### src/rtl/video_timing_pkg.sv
// Shared types and default 640x480@60 timing for the video timing controller.
package video_timing_pkg;

  typedef enum logic [1:0] {
    ST_IDLE,
    ST_RUN,
    ST_STOP
  } state_e;

  localparam int VGA_H_ACTIVE = 640;
  localparam int VGA_H_FRONT  = 16;
  localparam int VGA_H_SYNC   = 96;
  localparam int VGA_H_BACK   = 48;
  localparam int VGA_V_ACTIVE = 480;
  localparam int VGA_V_FRONT  = 10;
  localparam int VGA_V_SYNC   = 2;
  localparam int VGA_V_BACK   = 33;

endpackage

### src/rtl/timing_delay_pipe.sv
// Fixed-depth shift register that lines sync/blank up with returned pixel data.
module timing_delay_pipe #(
  parameter int DEPTH = 2,
  parameter int WIDTH = 3
) (
  input  logic             clk,
  input  logic             rst,
  input  logic [WIDTH-1:0] rst_val,
  input  logic [WIDTH-1:0] d,
  output logic [WIDTH-1:0] q
);

  logic [DEPTH-1:0][WIDTH-1:0] stage;

  always_ff @(posedge clk) begin
    if (rst) begin
      stage <= {DEPTH{rst_val}};
    end else begin
      stage[0] <= d;
      for (int i = 1; i < DEPTH; i++) stage[i] <= stage[i-1];
    end
  end

  assign q = stage[DEPTH-1];

endmodule

### src/rtl/video_timing_ctrl.sv
// Raster timing generator: pixel fetch requests plus sync/blank delayed to match
// the fetch latency. Frames always run to completion once started.
module video_timing_ctrl
  import video_timing_pkg::*;
#(
  parameter int   p_h_active     = VGA_H_ACTIVE,
  parameter int   p_h_front      = VGA_H_FRONT,
  parameter int   p_h_sync       = VGA_H_SYNC,
  parameter int   p_h_back       = VGA_H_BACK,
  parameter int   p_v_active     = VGA_V_ACTIVE,
  parameter int   p_v_front      = VGA_V_FRONT,
  parameter int   p_v_sync       = VGA_V_SYNC,
  parameter int   p_v_back       = VGA_V_BACK,
  parameter logic p_h_sync_pol   = 1'b0,
  parameter logic p_v_sync_pol   = 1'b0,
  parameter int   p_data_latency = 2
) (
  input  logic                          i_clk_pixel,
  input  logic                          i_rst,
  input  logic                          i_en,
  output logic                          o_req,
  output logic [$clog2(p_h_active)-1:0] o_x,
  output logic [$clog2(p_v_active)-1:0] o_y,
  output logic                          o_frame_start,
  output logic                          o_line_start,
  output logic                          o_hsync,
  output logic                          o_vsync,
  output logic                          o_blank,
  output logic                          o_busy
);

  localparam int H_TOTAL = p_h_active + p_h_front + p_h_sync + p_h_back;
  localparam int V_TOTAL = p_v_active + p_v_front + p_v_sync + p_v_back;
  localparam int HW = $clog2(H_TOTAL);
  localparam int VW = $clog2(V_TOTAL);
  localparam int XW = $clog2(p_h_active);
  localparam int YW = $clog2(p_v_active);

  localparam logic [HW-1:0] H_LAST   = HW'(H_TOTAL - 1);
  localparam logic [HW-1:0] H_ACT    = HW'(p_h_active);
  localparam logic [HW-1:0] H_SYNC_S = HW'(p_h_active + p_h_front);
  localparam logic [HW-1:0] H_SYNC_E = HW'(p_h_active + p_h_front + p_h_sync);
  localparam logic [VW-1:0] V_LAST   = VW'(V_TOTAL - 1);
  localparam logic [VW-1:0] V_ACT    = VW'(p_v_active);
  localparam logic [VW-1:0] V_SYNC_S = VW'(p_v_active + p_v_front);
  localparam logic [VW-1:0] V_SYNC_E = VW'(p_v_active + p_v_front + p_v_sync);

  if (p_h_active <= 0 || p_h_front <= 0 || p_h_sync <= 0 || p_h_back <= 0 ||
      p_v_active <= 0 || p_v_front <= 0 || p_v_sync <= 0 || p_v_back <= 0 ||
      p_data_latency < 1 || p_data_latency > 8) begin : g_bad_param
    $error("video_timing_ctrl: illegal timing parameter");
  end

  state_e                    state, state_nxt;
  logic [HW-1:0]             h;
  logic [VW-1:0]             v;
  logic                      running, frame_last, pix_act;
  logic                      req_hs, req_vs, req_blank;
  logic [p_data_latency-1:0] vld_pipe;
  logic [2:0]                pipe_q;

  assign running    = (state != ST_IDLE);
  assign frame_last = (h == H_LAST) && (v == V_LAST);
  assign pix_act    = running && (h < H_ACT) && (v < V_ACT);

  always_ff @(posedge i_clk_pixel) begin
    if (i_rst) state <= ST_IDLE;
    else       state <= state_nxt;
  end

  // STOP keeps the raster moving; only the last cycle of a frame may drop to IDLE.
  always_comb begin
    state_nxt = state;
    unique case (state)
      ST_IDLE:         if (i_en) state_nxt = ST_RUN;
      ST_RUN, ST_STOP: begin
        if (i_en)            state_nxt = ST_RUN;
        else if (frame_last) state_nxt = ST_IDLE;
        else                 state_nxt = ST_STOP;
      end
      default:         state_nxt = ST_IDLE;
    endcase
  end

  always_ff @(posedge i_clk_pixel) begin
    if (i_rst || !running) begin
      h <= '0;
      v <= '0;
    end else if (h == H_LAST) begin
      h <= '0;
      v <= (v == V_LAST) ? '0 : v + 1'b1;
    end else begin
      h <= h + 1'b1;
    end
  end

  // Request stage: one register behind the counters.
  always_ff @(posedge i_clk_pixel) begin
    if (i_rst) begin
      o_req         <= 1'b0;
      o_x           <= '0;
      o_y           <= '0;
      o_frame_start <= 1'b0;
      o_line_start  <= 1'b0;
      req_hs        <= ~p_h_sync_pol;
      req_vs        <= ~p_v_sync_pol;
      req_blank     <= 1'b1;
    end else begin
      o_req         <= pix_act;
      if (pix_act) begin
        o_x <= h[XW-1:0];
        o_y <= v[YW-1:0];
      end
      o_frame_start <= pix_act && (h == '0) && (v == '0);
      o_line_start  <= pix_act && (h == '0);
      req_hs        <= (running && h >= H_SYNC_S && h < H_SYNC_E) ? p_h_sync_pol : ~p_h_sync_pol;
      req_vs        <= (running && v >= V_SYNC_S && v < V_SYNC_E) ? p_v_sync_pol : ~p_v_sync_pol;
      req_blank     <= ~pix_act;
    end
  end

  timing_delay_pipe #(
    .DEPTH (p_data_latency),
    .WIDTH (3)
  ) u_delay (
    .clk     (i_clk_pixel),
    .rst     (i_rst),
    .rst_val ({~p_h_sync_pol, ~p_v_sync_pol, 1'b1}),
    .d       ({req_hs, req_vs, req_blank}),
    .q       (pipe_q)
  );

  assign {o_hsync, o_vsync, o_blank} = pipe_q;

  // Tracks frame content still travelling toward the outputs after IDLE.
  always_ff @(posedge i_clk_pixel) begin
    if (i_rst) begin
      vld_pipe <= '0;
    end else begin
      vld_pipe[0] <= running;
      for (int i = 1; i < p_data_latency; i++) vld_pipe[i] <= vld_pipe[i-1];
    end
  end

  assign o_busy = running | (|vld_pipe);

endmodule
### config.mk
export PLATFORM = ihp-sg13g2
export DESIGN_NAME = video_timing_ctrl
export DESIGN_NICKNAME = d
export VERILOG_FILES = /design/src/rtl/video_timing_pkg.sv /design/src/rtl/timing_delay_pipe.sv /design/src/rtl/video_timing_ctrl.sv
export SDC_FILE = /design/constraint.sdc
export NUM_CORES = 1
export LEC_CHECK = 0
export BUFFER_PORTS_ARGS = -buffer_cell sg13g2_buf_1
export CELL_PAD_IN_SITES_DETAIL_PLACEMENT = 1
export CELL_PAD_IN_SITES_GLOBAL_PLACEMENT = 1
export CORE_UTILIZATION = 43
export CTS_BUF_LIST = sg13g2_buf_8
export CTS_CLUSTER_DIAMETER = 150
export DETAILED_ROUTE_END_ITERATION = 6
export PLACE_DENSITY = 0.86
export SYNTH_ARGS = -nofsm -noshare
export SYNTH_HDL_FRONTEND = slang
export SYNTH_SLANG_ARGS = --single-unit
### constraint.sdc
create_clock -name i_clk_pixel -period 1.25 [get_ports i_clk_pixel]
set_clock_uncertainty 0.1 [all_clocks]
set_input_delay 0.1875 -clock i_clk_pixel [delete_from_list [all_inputs] [get_ports i_clk_pixel]]
set_output_delay 0.1875 -clock i_clk_pixel [all_outputs]
set_load 0.03 [all_outputs]
### ihp-sg13g2_excerpts/config.mk
# From ihp-sg13g2/config.mk (excerpt)
# A value set with ?= is a default, which the design's own settings replace.
export DONT_USE_CELLS += \
sg13g2_lgcp_1 \
sg13g2_sighold \
sg13g2_slgcp_1 \
sg13g2_dfrbp_2
export IO_PLACER_V ?= Metal2
export IO_PLACER_H ?= Metal3
export CORE_MARGIN ?= 17.5
export PLACE_DENSITY ?= 0.65
export MIN_ROUTING_LAYER    ?= Metal2
export MAX_ROUTING_LAYER    ?= Metal5
### ihp-sg13g2_excerpts/tech.lef
# From ihp-sg13g2/lef/sg13g2_tech.lef (excerpt)
LAYER Metal2
  TYPE ROUTING ;
  DIRECTION VERTICAL ;
  PITCH 0.48 ;
  WIDTH 0.20 ;
END Metal2
LAYER Metal3
  TYPE ROUTING ;
  DIRECTION HORIZONTAL ;
  PITCH 0.42 ;
  WIDTH 0.20 ;
END Metal3
LAYER Metal4
  TYPE ROUTING ;
  DIRECTION VERTICAL ;
  PITCH 0.48 ;
  WIDTH 0.20 ;
END Metal4
LAYER Metal5
  TYPE ROUTING ;
  DIRECTION HORIZONTAL ;
  PITCH 0.42 ;
  WIDTH 0.20 ;
END Metal5
# From ihp-sg13g2/lef/sg13g2_stdcell.lef (excerpt)
SITE CoreSite
  CLASS CORE ;
  SIZE 0.48 BY 3.78 ;
END CoreSite
### ihp-sg13g2_excerpts/setRC.tcl
# From ihp-sg13g2/setRC.tcl (excerpt)
# Resistance in kohm and capacitance in pF, per um of wire. Final timing uses extracted values instead.
set_layer_rc -layer Metal2 -resistance 2.53519E-03 -capacitance 1.69121E-04
set_layer_rc -layer Metal3 -resistance 1.54329E-03 -capacitance 1.82832E-04
set_layer_rc -layer Metal4 -resistance 6.31424E-04 -capacitance 1.66454E-04
set_layer_rc -layer Metal5 -resistance 6.84051E-04 -capacitance 8.57431E-05
set_wire_rc -signal -resistance 2.07259E-03 -capacitance 1.73072E-04
set_wire_rc -clock -resistance 2.48603E-03 -capacitance 1.44812E-04
### ihp-sg13g2_excerpts/cells.lib
/* Excerpt of the cell library that the flow read, with its values unchanged. Cells: for some kinds
   of gate, the type with the most instances after synthesis (run 1). Some cells of the worst setup
   path after synthesis (run 1) are included. Some of that path's arcs have their delay table, in
   full. Other cells, attributes and tables are omitted. */
/* ihp-sg13g2/lib/sg13g2_stdcell_typ_1p20V_25C.lib */
library (sg13g2_stdcell_typ_1p20V_25C) {
  delay_model : table_lookup;
  capacitive_load_unit (1,pf);
  leakage_power_unit : "1pW";
  time_unit : "1ns";
  voltage_unit : "1V";
  nom_temperature : 25;
  nom_voltage : 1.2;
  operating_conditions (sg13g2_stdcell_typ_1p20V_25C) {
    process : 1;
    temperature : 25;
    voltage : 1.2;
  }
  lu_table_template (TIMING_DELAY_7x7ds1) {
    variable_1 : input_net_transition;
    variable_2 : total_output_net_capacitance;
  }
  cell (sg13g2_a21o_1) {
    area : 12.7008;
    cell_leakage_power : 158.296;
    pin (X) {
      direction : "output";
      function : "((A1*A2)+B1)";
    }
    pin (A1) {
      direction : "input";
      capacitance : 0.00271758;
    }
    pin (A2) {
      direction : "input";
      capacitance : 0.00280734;
    }
    pin (B1) {
      direction : "input";
      capacitance : 0.00263163;
    }
  }
  cell (sg13g2_buf_4) {
    area : 14.5152;
    pin (X) {
      direction : "output";
      function : "A";
      timing () {
        related_pin : "A";
        timing_sense : positive_unate;
        timing_type : combinational;
        cell_fall (TIMING_DELAY_7x7ds1) {
          index_1 ("0.0186, 0.0966, 0.174, 0.3294, 0.6408, 1.263, 2.5074");
          index_2 ("0.001, 0.0936, 0.156, 0.2592, 0.432, 0.72, 1.2");
          values ( \
            "0.0624446, 0.126646, 0.162059, 0.219971, 0.3164, 0.47678, 0.744084", \
            "0.0998451, 0.165055, 0.200625, 0.258456, 0.354944, 0.515315, 0.782426", \
            "0.124525, 0.191821, 0.227359, 0.285247, 0.381483, 0.541902, 0.809068", \
            "0.159644, 0.231784, 0.267445, 0.325087, 0.421314, 0.581694, 0.848629", \
            "0.206049, 0.287523, 0.324136, 0.381138, 0.476863, 0.636349, 0.903047", \
            "0.260422, 0.356317, 0.393672, 0.451581, 0.546171, 0.704788, 0.970741", \
            "0.316414, 0.433542, 0.476436, 0.536923, 0.632485, 0.792146, 1.05667" \
          );
        }
      }
    }
    pin (A) {
      direction : "input";
      capacitance : 0.00370215;
    }
  }
  cell (sg13g2_dfrbpq_1) {
    area : 48.9888;
    cell_leakage_power : 510.516;
    pin (Q) {
      direction : "output";
      function : "IQ";
    }
    pin (CLK) {
      direction : "input";
      capacitance : 0.00276968;
    }
    pin (D) {
      direction : "input";
      capacitance : 0.00141962;
    }
    pin (RESET_B) {
      direction : "input";
      capacitance : 0.00508666;
    }
    ff (IQ,IQN) {
      clear : "RESET_B'";
      clocked_on : "CLK";
      next_state : "D";
    }
  }
  cell (sg13g2_inv_1) {
    area : 5.4432;
    cell_leakage_power : 63.0032;
    pin (Y) {
      direction : "output";
      function : "!(A)";
    }
    pin (A) {
      direction : "input";
      capacitance : 0.00286745;
    }
  }
  cell (sg13g2_nor3_1) {
    area : 9.072;
    cell_leakage_power : 95.0841;
    pin (Y) {
      direction : "output";
      function : "!(A+B+C)";
    }
    pin (A) {
      direction : "input";
      capacitance : 0.00301098;
    }
    pin (B) {
      direction : "input";
      capacitance : 0.00302226;
    }
    pin (C) {
      direction : "input";
      capacitance : 0.00289876;
    }
  }
  cell (sg13g2_nor4_1) {
    area : 10.8864;
    pin (Y) {
      direction : "output";
      function : "!(A+B+C+D)";
      timing () {
        related_pin : "A";
        timing_sense : negative_unate;
        timing_type : combinational;
        cell_rise (TIMING_DELAY_7x7ds1) {
          index_1 ("0.0186, 0.0966, 0.174, 0.3294, 0.6408, 1.263, 2.5074");
          index_2 ("0.001, 0.0234, 0.039, 0.0648, 0.108, 0.18, 0.3");
          values ( \
            "0.11587, 0.382602, 0.56597, 0.868755, 1.37557, 2.22015, 3.62772", \
            "0.141161, 0.408673, 0.592505, 0.895954, 1.40331, 2.24826, 3.6561", \
            "0.158012, 0.427982, 0.612178, 0.915749, 1.42368, 2.26837, 3.67606", \
            "0.18102, 0.462158, 0.646941, 0.950795, 1.46273, 2.30383, 3.71338", \
            "0.208862, 0.519243, 0.710474, 1.01744, 1.52613, 2.37165, 3.78028", \
            "0.236476, 0.607658, 0.814623, 1.13724, 1.65633, 2.50466, 3.91235", \
            "0.267911, 0.735866, 0.97832, 1.33281, 1.88841, 2.76148, 4.1777" \
          );
        }
      }
    }
    pin (A) {
      direction : "input";
      capacitance : 0.00298675;
    }
    pin (B) {
      direction : "input";
      capacitance : 0.003003;
    }
    pin (C) {
      direction : "input";
      capacitance : 0.00297233;
    }
    pin (D) {
      direction : "input";
      capacitance : 0.00283259;
    }
  }
  cell (sg13g2_or2_1) {
    area : 9.072;
    cell_leakage_power : 114.895;
    pin (X) {
      direction : "output";
      function : "(A+B)";
    }
    pin (A) {
      direction : "input";
      capacitance : 0.00246875;
    }
    pin (B) {
      direction : "input";
      capacitance : 0.00229712;
    }
  }
}
-- Use of the excerpt's cells after synthesis (run 1)
- instances and area (cell ; count ; area of all instances (um^2)):
    dfrbpq_1 ; 55 ; 2694.4
    nor3_1 ; 27 ; 244.9
    inv_1 ; 23 ; 125.2
    a21o_1 ; 19 ; 241.3
    or2_1 ; 11 ; 99.8
    nor4_1 ; 7 ; 76.2
    buf_4 ; 1 ; 14.5
    other types (19) ; 98 ; 985.2
    total ; 241 ; 4481.6

-- Slew, load and delay along the worst setup path after synthesis (run 1)
OpenSTA, ideal clock, no wires.
- path type: register to register
- launch clock arrival: 0.0000 ns
- arc by arc (cell ; arc ; edge in and out ; slew at the input (ns) ; output load (pF) ; cell delay (ns) ; arrival at the output (ns)):
    dfrbpq_1 ; CLK -> Q ; rise -> rise ; 0.0000 ; 0.0256 ; 0.2187 ; 0.2187
    nand4_1 ; A -> Y ; rise -> fall ; 0.1121 ; 0.0145 ; 0.2013 ; 0.4200
    or4_1 ; B -> X ; fall -> fall ; 0.1988 ; 0.0036 ; 0.2426 ; 0.6626
    buf_4 ; A -> X ; fall -> fall ; 0.0452 ; 0.0284 ; 0.0943 ; 0.7569
    nor4_1 ; A -> Y ; fall -> rise ; 0.0371 ; 0.0051 ; 0.1707 ; 0.9276
    mux2_1 ; S -> X ; rise -> fall ; 0.1575 ; 0.0014 ; 0.1900 ; 1.1176
- data arrival time: 1.1176 ns
- data required time: 1.0282 ns
- path slack: -0.0894 ns

==> impl_metrics.yaml, run 1 <==
run_status:
  status: "finished with violations"
  violations: "negative setup slack"
cells_and_area:
  layout-drive-gt1-share_pct: 8.625
  layout.nets: 369
  diodes: 0
  nFillCells: 666
  utilization_pct: 56.95
  areaGrowthSynthToFinish_pct: 27.08
  fin_area_um2: 5695
floorplan:
  die_y_um: 137.1
  die_x_um: 137.1
  start_util_pct: 44.81
  num_rows: 26
  dieArea_um2: 18790
  tap_cells: 0
  core_area_um2: 10000
  io_pins: 29
power_and_ir_drop:
  power_switching_share_pct: 15.15
  p_int_w: 0.002949
  leakage_nw: 256.2
  power.switching_w: 0.0005265
  ir_drop_mv: 5.001
  seq_power_share_pct: 68.1
  powerDensity_nw_per_um2: 610.3
  combPwrFrac_pct: 3.5
  p_total_w: 0.003476
  p_clk_share_pct: 28.4
synth:
  synth_cells: 241
  synth_seq_cells: 55
  yosysTopAreaCell: "dfrbpq_1"
  synth_most_common_cell: "dfrbpq_1"
  synth_top_cell_area_share_pct: 60.12
  yosys-top-cells-count: "dfrbpq_1 (55), nor3_1 (27), inv_1 (23)"
  yosys_warnings: 1
  syn-cell-area_um2: 4482
  ys.flop_type: "dfrbpq_1"
  synth_area_leaders: "dfrbpq_1 (60%), nor3_1 (5.5%), a21o_1 (5.4%)"
  avgSynthCellArea_um2: 18.60
  synth-seq-area-share_pct: 60.12
  synth_cell_types: 26
critical_path:
  cp-start-kind: "flip-flop"
  arrival_ns: 1.23
  crit_type: "flip-flop to flip-flop"
  cp.required_ns: 1.21
  endpoint_kind: "flip-flop"
  path_max_fanout: 8
timing:
  fmax_mhz: 784.5
  timing.setup.tns_ns: -0.05058
  fin_crit_ns: 1.275
  setup_viol: 6
  drv_fanout: 0
  fin_crit_sh_pct: 102.0
  tightest_slew_ns: 0.2478
  worst_slack_ns: -0.02476
  final-max-slew-violation-count: 0
  max_slew_margin_pct: 90.12
  hold_viol_final: 0
  rsz0062_at_grt: "yes"
placed_design:
  gp_congestion: 0.4732
  dp_hpwl_um: 6377
  io_buffers: 28
  placed_area_um2: 5325
  place_worst_setup_slack_ns: -0.01589
cts:
  root_buffer: "buf_8"
  cts_inserted_buffers: 9
  clk_path_buf_depth: 2
  cts_tree: "done"
  cts_max_level: 3
  clk_latency_ns: 0.17
  cts_hold_buf: 0
  cts.sinks: 55
  clk_pin_slew_ns: 0.03
global_routing:
  grt-ovfl-total: 0
  grt_pass1_vias: 2184
  grt.total_usage_pct: 6.321
  grt_pass1_wl_um: 13830
  grt_antenna_before_repair: 0
  grt_max_degree: 9
routing:
  routed_wl_um: 8360
  num_vias: 1997
  via_per_inst: 5.383
  drc: 0
  avgRoutedWirePerCell_um: 22.53
  drt_iter0_drc: 95
  antenna_left: 0
  first_pass_iters: 4
hold_path:
  min_path_type: "primary input to flip-flop"
job:
  cap_violations: 0
[critical path, cell delays in order, from the launching register on]
cell,delay (ns)
dfrbpq_1,0.18
nand4_1,0.17
or4_1,0.27
buf_8,0.11
nor4_2,0.14
mux2_1,0.19
[registers in the layout, indices dropped and copies added, names as in the netlist]
signal,cells
u_delay.q,3
o_line_start,1
req_hs,1
o_x,10
vld_pipe,2
o_frame_start,1
req_vs,1
o_req,1
h,10
state,2
o_y,9
u_delay.stage,3
req_blank,1
v,10
[per-stage QoR]
stage                     hold slack (ns)  instances
final                             0.08905        371
after global routing              0.07917        371
after CTS                         0.07493        367
after detailed placement           0.1705        350
after global placement             0.1639        350
after floorplan                    0.1559        295
[timing repair]
item                       CTS  global route
gates resized for setup      3            13
setup endpoints to repair    4            30
pin swaps                    2             8
setup buffers                1             4
hold endpoints to repair     0             0
[cells in the final DEF (no fill, tap or decap)]
cell type	Yosys	layout
xnor2_1	9	9
a21oi_2	0	2
buf_2	1	5
and2_1	2	2
nand3_1	8	8
nor4_2	0	4
nor2b_2	0	1
nor3_1	27	25
nand2b_1	2	2
inv_1	23	30
nor4_1	7	3
buf_1	8	61
or2_1	11	11
buf_4	1	1
and4_1	2	2
tiehi	1	55
or4_1	2	2
nor2_1	22	22
nand2_1	5	5
buf_8	1	13
mux2_1	5	5
o21ai_1	8	8
nor2b_1	3	2
nand4_1	7	7
nand3b_1	1	1
dfrbpq_2	0	4
nor3_2	0	2
or3_1	4	4
a21o_1	19	19
dfrbpq_1	55	51
a21oi_1	7	5
[power groups by stage]
stage	clock network (W)	logic, W	registers, W
6_report	0.000986	0.000123	0.00237
3_3_place_gp	0	0.000108	0.00239
4_1_cts	0.00101	0.000112	0.00237
3_5_place_dp	0	0.000111	0.00239
2_1_floorplan	0	0.0000637	0.00240
5_1_grt	0.00107	0.000140	0.00237
[final cells by class]
type	instances	area [µm²]	share of cell area (%)
flip-flops and latches	55	2702	47.44
multi-input cells	151	1622	28.48
repair buffers	71	596.9	10.48
tie cells	55	399.2	7.009
clock buffers	9	212.3	3.727
inverters	23	125.2	2.198
clock inverters	7	38.10	0.6690
[kinds of logic after synthesis]
| logic type | share of synthesized area, % |
|---|---|
| flip-flops | 60.12 |
| multiplexers | 2.024 |
| buffers and inverters | 5.142 |
| AND/OR/NAND/NOR | 21.21 |
| other | 0.1619 |
| AO/OA/AOI/OAI | 8.421 |
| XOR/XNOR | 2.915 |
[worst paths after layout]
path                from          endpoint  slack, ns  cells after the start
setup / recovery    h[3]              v[4]      -0.02                      5
hold / removal      i_en          state[0]       0.09                      3
setup reg to reg    h[3]              v[4]      -0.02                      5
hold reg to reg   req_vs  u_delay.stage[1]       0.18                      1
[per-layer routing]
metal   global-route usage, %  vias up  wire length, µm
Metal4                 0.1469        0              243
Metal5                      0        -                0
Metal2                  16.63      880             4608
Metal3                  9.442       49             3508
Metal1                      -     1068                -
Power figures use the tool's default switching activity.
==> run 2: changes to the inputs <==
MAX_ROUTING_LAYER = Metal4   (was not set)
==> run 2 against run 1 <==
Sequential power is essentially flat; largest power group unchanged; cell count did not move; die area unchanged; the run still ends with negative setup slack unresolved; worst setup slack worse by 0.0058 ns.
==> impl_metrics.yaml, run 2 (same netlist as run 1, synthesis figures left out) <==
cts:
  clk_path_buf_depth: 2
  cts_tree: "done"
  cts_max_level: 3
  root_buffer: "buf_8"
  cts_inserted_buffers: 9
  cts_hold_buf: 0
  cts.sinks: 55
  clk_latency_ns: 0.18
  clk_pin_slew_ns: 0.03
routing:
  antenna_left: 0
  metal4_length_um: 140
  first_pass_iters: 4
  num_vias: 1989
  wl_metal3_um: 3487
  drc: 0
  routed_wl_um: 8444
  avgRoutedWirePerCell_um: 22.76
  drt_iter0_drc: 117
  via_per_inst: 5.361
  drt-metal2-wl_um: 4816
critical_path:
  crit_type: "flip-flop to flip-flop"
  endpoint_kind: "flip-flop"
  startpoint: "h[3]"
  path_max_fanout: 8
  arrival_ns: 1.24
  cp.required_ns: 1.21
  r2r_start: "h[3]"
  cp-start-kind: "flip-flop"
floorplan:
  die_y_um: 137.1
  start_util_pct: 44.81
  die_x_um: 137.1
  num_rows: 26
  core_area_um2: 10000
  tap_cells: 0
  io_pins: 29
  dieArea_um2: 18790
global_routing:
  grt_pass1_wl_um: 13870
  grt_pass1_vias: 2205
  grt_max_degree: 9
  grt-ovfl-total: 0
  grt.total_usage_pct: 8.816
  grt_antenna_before_repair: 0
placed_design:
  dp_hpwl_um: 6377
  placed_area_um2: 5325
  io_buffers: 28
  place_worst_setup_slack_ns: -0.01589
  gp_congestion: 0.5819
cells_and_area:
  final_common_cell: "buf_1"
  layout-drive-gt1-share_pct: 9.164
  multi_input_area_um2: 1637
  diodes: 0
  largestRegisters: "h: 10 flops, o_x: 10 flops, v: 10 flops"
  areaGrowthSynthToFinish_pct: 27.41
  layout_common_cells: "buf_1 (61), tiehi (55), dfrbpq_1 (51), inv_1 (30), nor3_1 (23)"
  layout.nets: 369
  nFillCells: 668
  fin_area_um2: 5710
  regArea_um2: 2702
timing:
  tightest_slew_ns: 0.2557
  fin_crit_ns: 1.281
  final-max-slew-violation-count: 0
  setup_viol: 6
  hold_viol_final: 0
  max_slew_margin_pct: 89.80
  rsz0062_at_grt: "yes"
  fin_crit_sh_pct: 102.4
  drv_fanout: 0
  worst_slack_ns: -0.03056
  fmax_mhz: 780.9
power_and_ir_drop:
  powerDensity_nw_per_um2: 609.1
  leakage_nw: 254.8
  ir_drop_mv: 4.984
hold_path:
  min_path_type: "primary input to flip-flop"
  hp-start: "i_en"
run_status:
  violations: "negative setup slack"
  status: "finished with violations"
job:
  cap_violations: 0
run 2: area by class of cell:
cell class,count,share of cell area (%)
clock buffers,9,3.718
clock inverters,7,0.6673
tie cells,55,6.991
multi-input cells,151,28.66
inverters,23,2.193
repair buffers,71,10.45
flip-flops and latches,55,47.31
run 2: final timing paths:
| path | slack, ns | end | depth (start not counted) |
|---|---|---|---|
| worst min register to register | 0.18 | u_delay.stage[1] | 1 |
| worst max-delay path | -0.03 | v[4] | 5 |
| worst min-delay path | 0.09 | state[0] | 3 |
| worst max register to register | -0.03 | v[4] | 5 |
run 2: worst max-delay path, cell delays in order (launching register included):
cell	delay [ns]
dfrbpq_1	0.18
nand4_1	0.17
or4_1	0.27
buf_8	0.11
nor4_2	0.14
mux2_1	0.19
run 2: timing repair:
action | 4_1_cts | 5_1_grt
setup endpoints to repair | 4 | 30
hold endpoints to repair | 0 | 0
pin swaps | 2 | 9
setup buffers | 1 | 4
resized for setup | 3 | 15
run 2: stage by stage:
step           util, %  std cells  setup TNS (ns)  power [W]  hold slack (ns)
2_1_floorplan        -        295       -0.001322   0.002460           0.1559
3_3_place_gp     53.25        350               0   0.002497           0.1639
3_5_place_dp     53.25        350        -0.02385   0.002501           0.1705
4_1_cts          55.93        367               0   0.003485          0.07493
5_1_grt          57.09        371         -0.8413   0.003576          0.07923
6_report         57.09        371        -0.07923   0.003478          0.09116
run 2: routing by layer:
layer   global-route usage, %  vias to the layer above  part of all wire [%]
Metal1                      -                     1069                     -
Metal3                  9.405                       38                    41
Metal4                 0.2204                        0                   1.7
Metal5                      -                        -                     0
Metal2                  16.63                      882                    57
run 2: where the power goes:
part / total, W / internal [W] / switching, W
clock network: 0.000987 / 0.000548 / 0.000440
registers: 0.00237 / 0.00236 / 0.00000419
logic: 0.000124 / 0.0000393 / 0.0000850
==> run 3: changes to the inputs <==
PLACE_DENSITY = not set   (was 0.86)
PLACE_DENSITY_LB_ADDON = 0.12   (was not set)
==> run 3 against run 2 <==
The flow now finishes without violations; hold slack got worse by 0.012 ns; core utilization fell by 0.34 points; clock power up 0.9%; maximum frequency is 4.9% higher; via count fell by 4.6%; first-iteration DRC count fell by 18%; register-to-register slack improved by 0.06 ns; critical path type unchanged; largest cell class unchanged.
==> impl_metrics.yaml, run 3 (same netlist as run 1, synthesis figures left out) <==
run_status:
  status: "finished clean"
floorplan:
  tap_cells: 0
  dieArea_um2: 18790
  die_x_um: 137.1
  io_pins: 29
  start_util_pct: 44.81
  die_y_um: 137.1
  num_rows: 26
  core_area_um2: 10000
placed_design:
  dp_hpwl_um: 6333
  io_buffers: 28
  gp_congestion: 0.5666
  placed_area_um2: 5314
  place_worst_setup_slack_ns: 0.01570
cts:
  root_buffer: "buf_8"
  clk_path_buf_depth: 2
  cts.sinks: 55
  cts_hold_buf: 0
  cts_tree: "done"
  clk_pin_slew_ns: 0.03
  clk_latency_ns: 0.18
  cts_inserted_buffers: 9
  cts_max_level: 3
cells_and_area:
  largestRegisters: "h: 10 flops, o_x: 10 flops, v: 10 flops"
  utilization_pct: 56.75
  layout_common_cells: "buf_1 (59), tiehi (55), dfrbpq_1 (53), inv_1 (30), nor3_1 (26)"
  areaGrowthSynthToFinish_pct: 26.64
  diodes: 0
  layout.nets: 369
  final_common_cell: "buf_1"
  fin_area_um2: 5675
  layout-drive-gt1-share_pct: 8.356
routing:
  antenna_left: 0
  via_per_inst: 5.116
  avgRoutedWirePerCell_um: 22.53
  drc: 0
  first_pass_iters: 4
  routed_wl_um: 8357
  num_vias: 1898
  drt_iter0_drc: 96
power_and_ir_drop:
  seq_power_share_pct: 68.1
  power_switching_share_pct: 15.33
  leakage_nw: 255.9
  p_int_w: 0.002941
  ir_drop_mv: 9.013
  combPwrFrac_pct: 3.2
  p_clk_share_pct: 28.7
  power.switching_w: 0.0005325
  powerDensity_nw_per_um2: 612.0
  p_total_w: 0.003474
global_routing:
  grt-ovfl-total: 0
  grt_pass1_vias: 2097
  grt.total_usage_pct: 8.970
  grt_antenna_before_repair: 0
  grt_max_degree: 9
  grt_pass1_wl_um: 13530
critical_path:
  cp.required_ns: 1.21
  path_max_fanout: 5
  crit_type: "flip-flop to flip-flop"
  endpoint_kind: "flip-flop"
  arrival_ns: 1.18
  cp-start-kind: "flip-flop"
timing:
  drv_fanout: 0
  final-max-slew-violation-count: 0
  tightest_slew_ns: 0.2099
  fin_crit_ns: 1.221
  setup_viol: 0
  max_slew_margin_pct: 91.63
  worst_slack_ns: 0.02912
  hold_viol_final: 0
  fin_crit_sh_pct: 97.67
  rsz0062_at_grt: "yes"
  fmax_mhz: 819.1
  timing.setup.tns_ns: 0
hold_path:
  min_path_type: "primary input to flip-flop"
job:
  cap_violations: 0
## run 3: changes by cell type in the layout (fill, tap and decap cells not counted)
cell / previous run / this run
buf_2: 5 / 10
buf_8: 13 / 10
buf_1: 61 / 59
buf_16: 0 / 1
buf_4: 1 / 0
dfrbpq_1: 51 / 53
dfrbpq_2: 4 / 2
nor3_1: 23 / 26
nor3_2: 4 / 1
## run 3: metal layers
| metal | wire (µm) | track usage (%) | vias up |
|---|---|---|---|
| Metal1 | - | - | 1066 |
| Metal2 | 4653 | 16.45 | 820 |
| Metal3 | 3618 | 10.08 | 12 |
| Metal4 | 85 | 0 | 0 |
| Metal5 | 0 | - | - |
## run 3: path summary, 6_finish.rpt
check                                 start  slack, ns           to  cells past startpoint
worst max-delay path                   h[2]       0.03         v[4]                      5
worst min-delay path                   i_en       0.08     state[0]                      3
worst max register to register         h[2]       0.03         v[4]                      5
worst min register to register  vld_pipe[0]       0.18  vld_pipe[1]                      1
## run 3: worst max-delay path, stage by stage, from the launching register on
cell and delay (ns):
dfrbpq_1 0.18, nand4_1 0.17, or4_1 0.23, buf_2 0.12, nor4_2 0.13, mux2_1 0.18
## run 3: final cells by class
type                    count  area (µm²)
inverters                  23       125.2
flip-flops and latches     55        2698
fillers                   682        4326
clock inverters             7       38.10
clock buffers               9       212.3
tie cells                  55       399.2
multi-input cells         151        1615
repair buffers             71       587.9
## run 3: what timing repair did
item,in CTS,in global routing
resized for setup,7,4
gates cloned,0,0
endpoints found under the setup margin,2,30
pin swaps,7,7
setup buffers,2,3
## run 3: power groups by stage
| stage | Clock [W] | Combinational, W | Sequential (W) |
|---|---|---|---|
| floorplan | 0 | 0.0000637 | 0.00240 |
| detailed placement | 0 | 0.000106 | 0.00239 |
| finish | 0.000996 | 0.000112 | 0.00237 |
| global placement | 0 | 0.000103 | 0.00239 |
| global route | 0.00109 | 0.000128 | 0.00236 |
| CTS | 0.00103 | 0.000107 | 0.00236 |
## run 3: stage by stage
stage	instances	hold WS, ns
floorplan	295	0.1559
global placement	350	0.1659
detailed placement	350	0.1718
CTS	368	0.07227
global route	371	0.07193
finish	371	0.07890
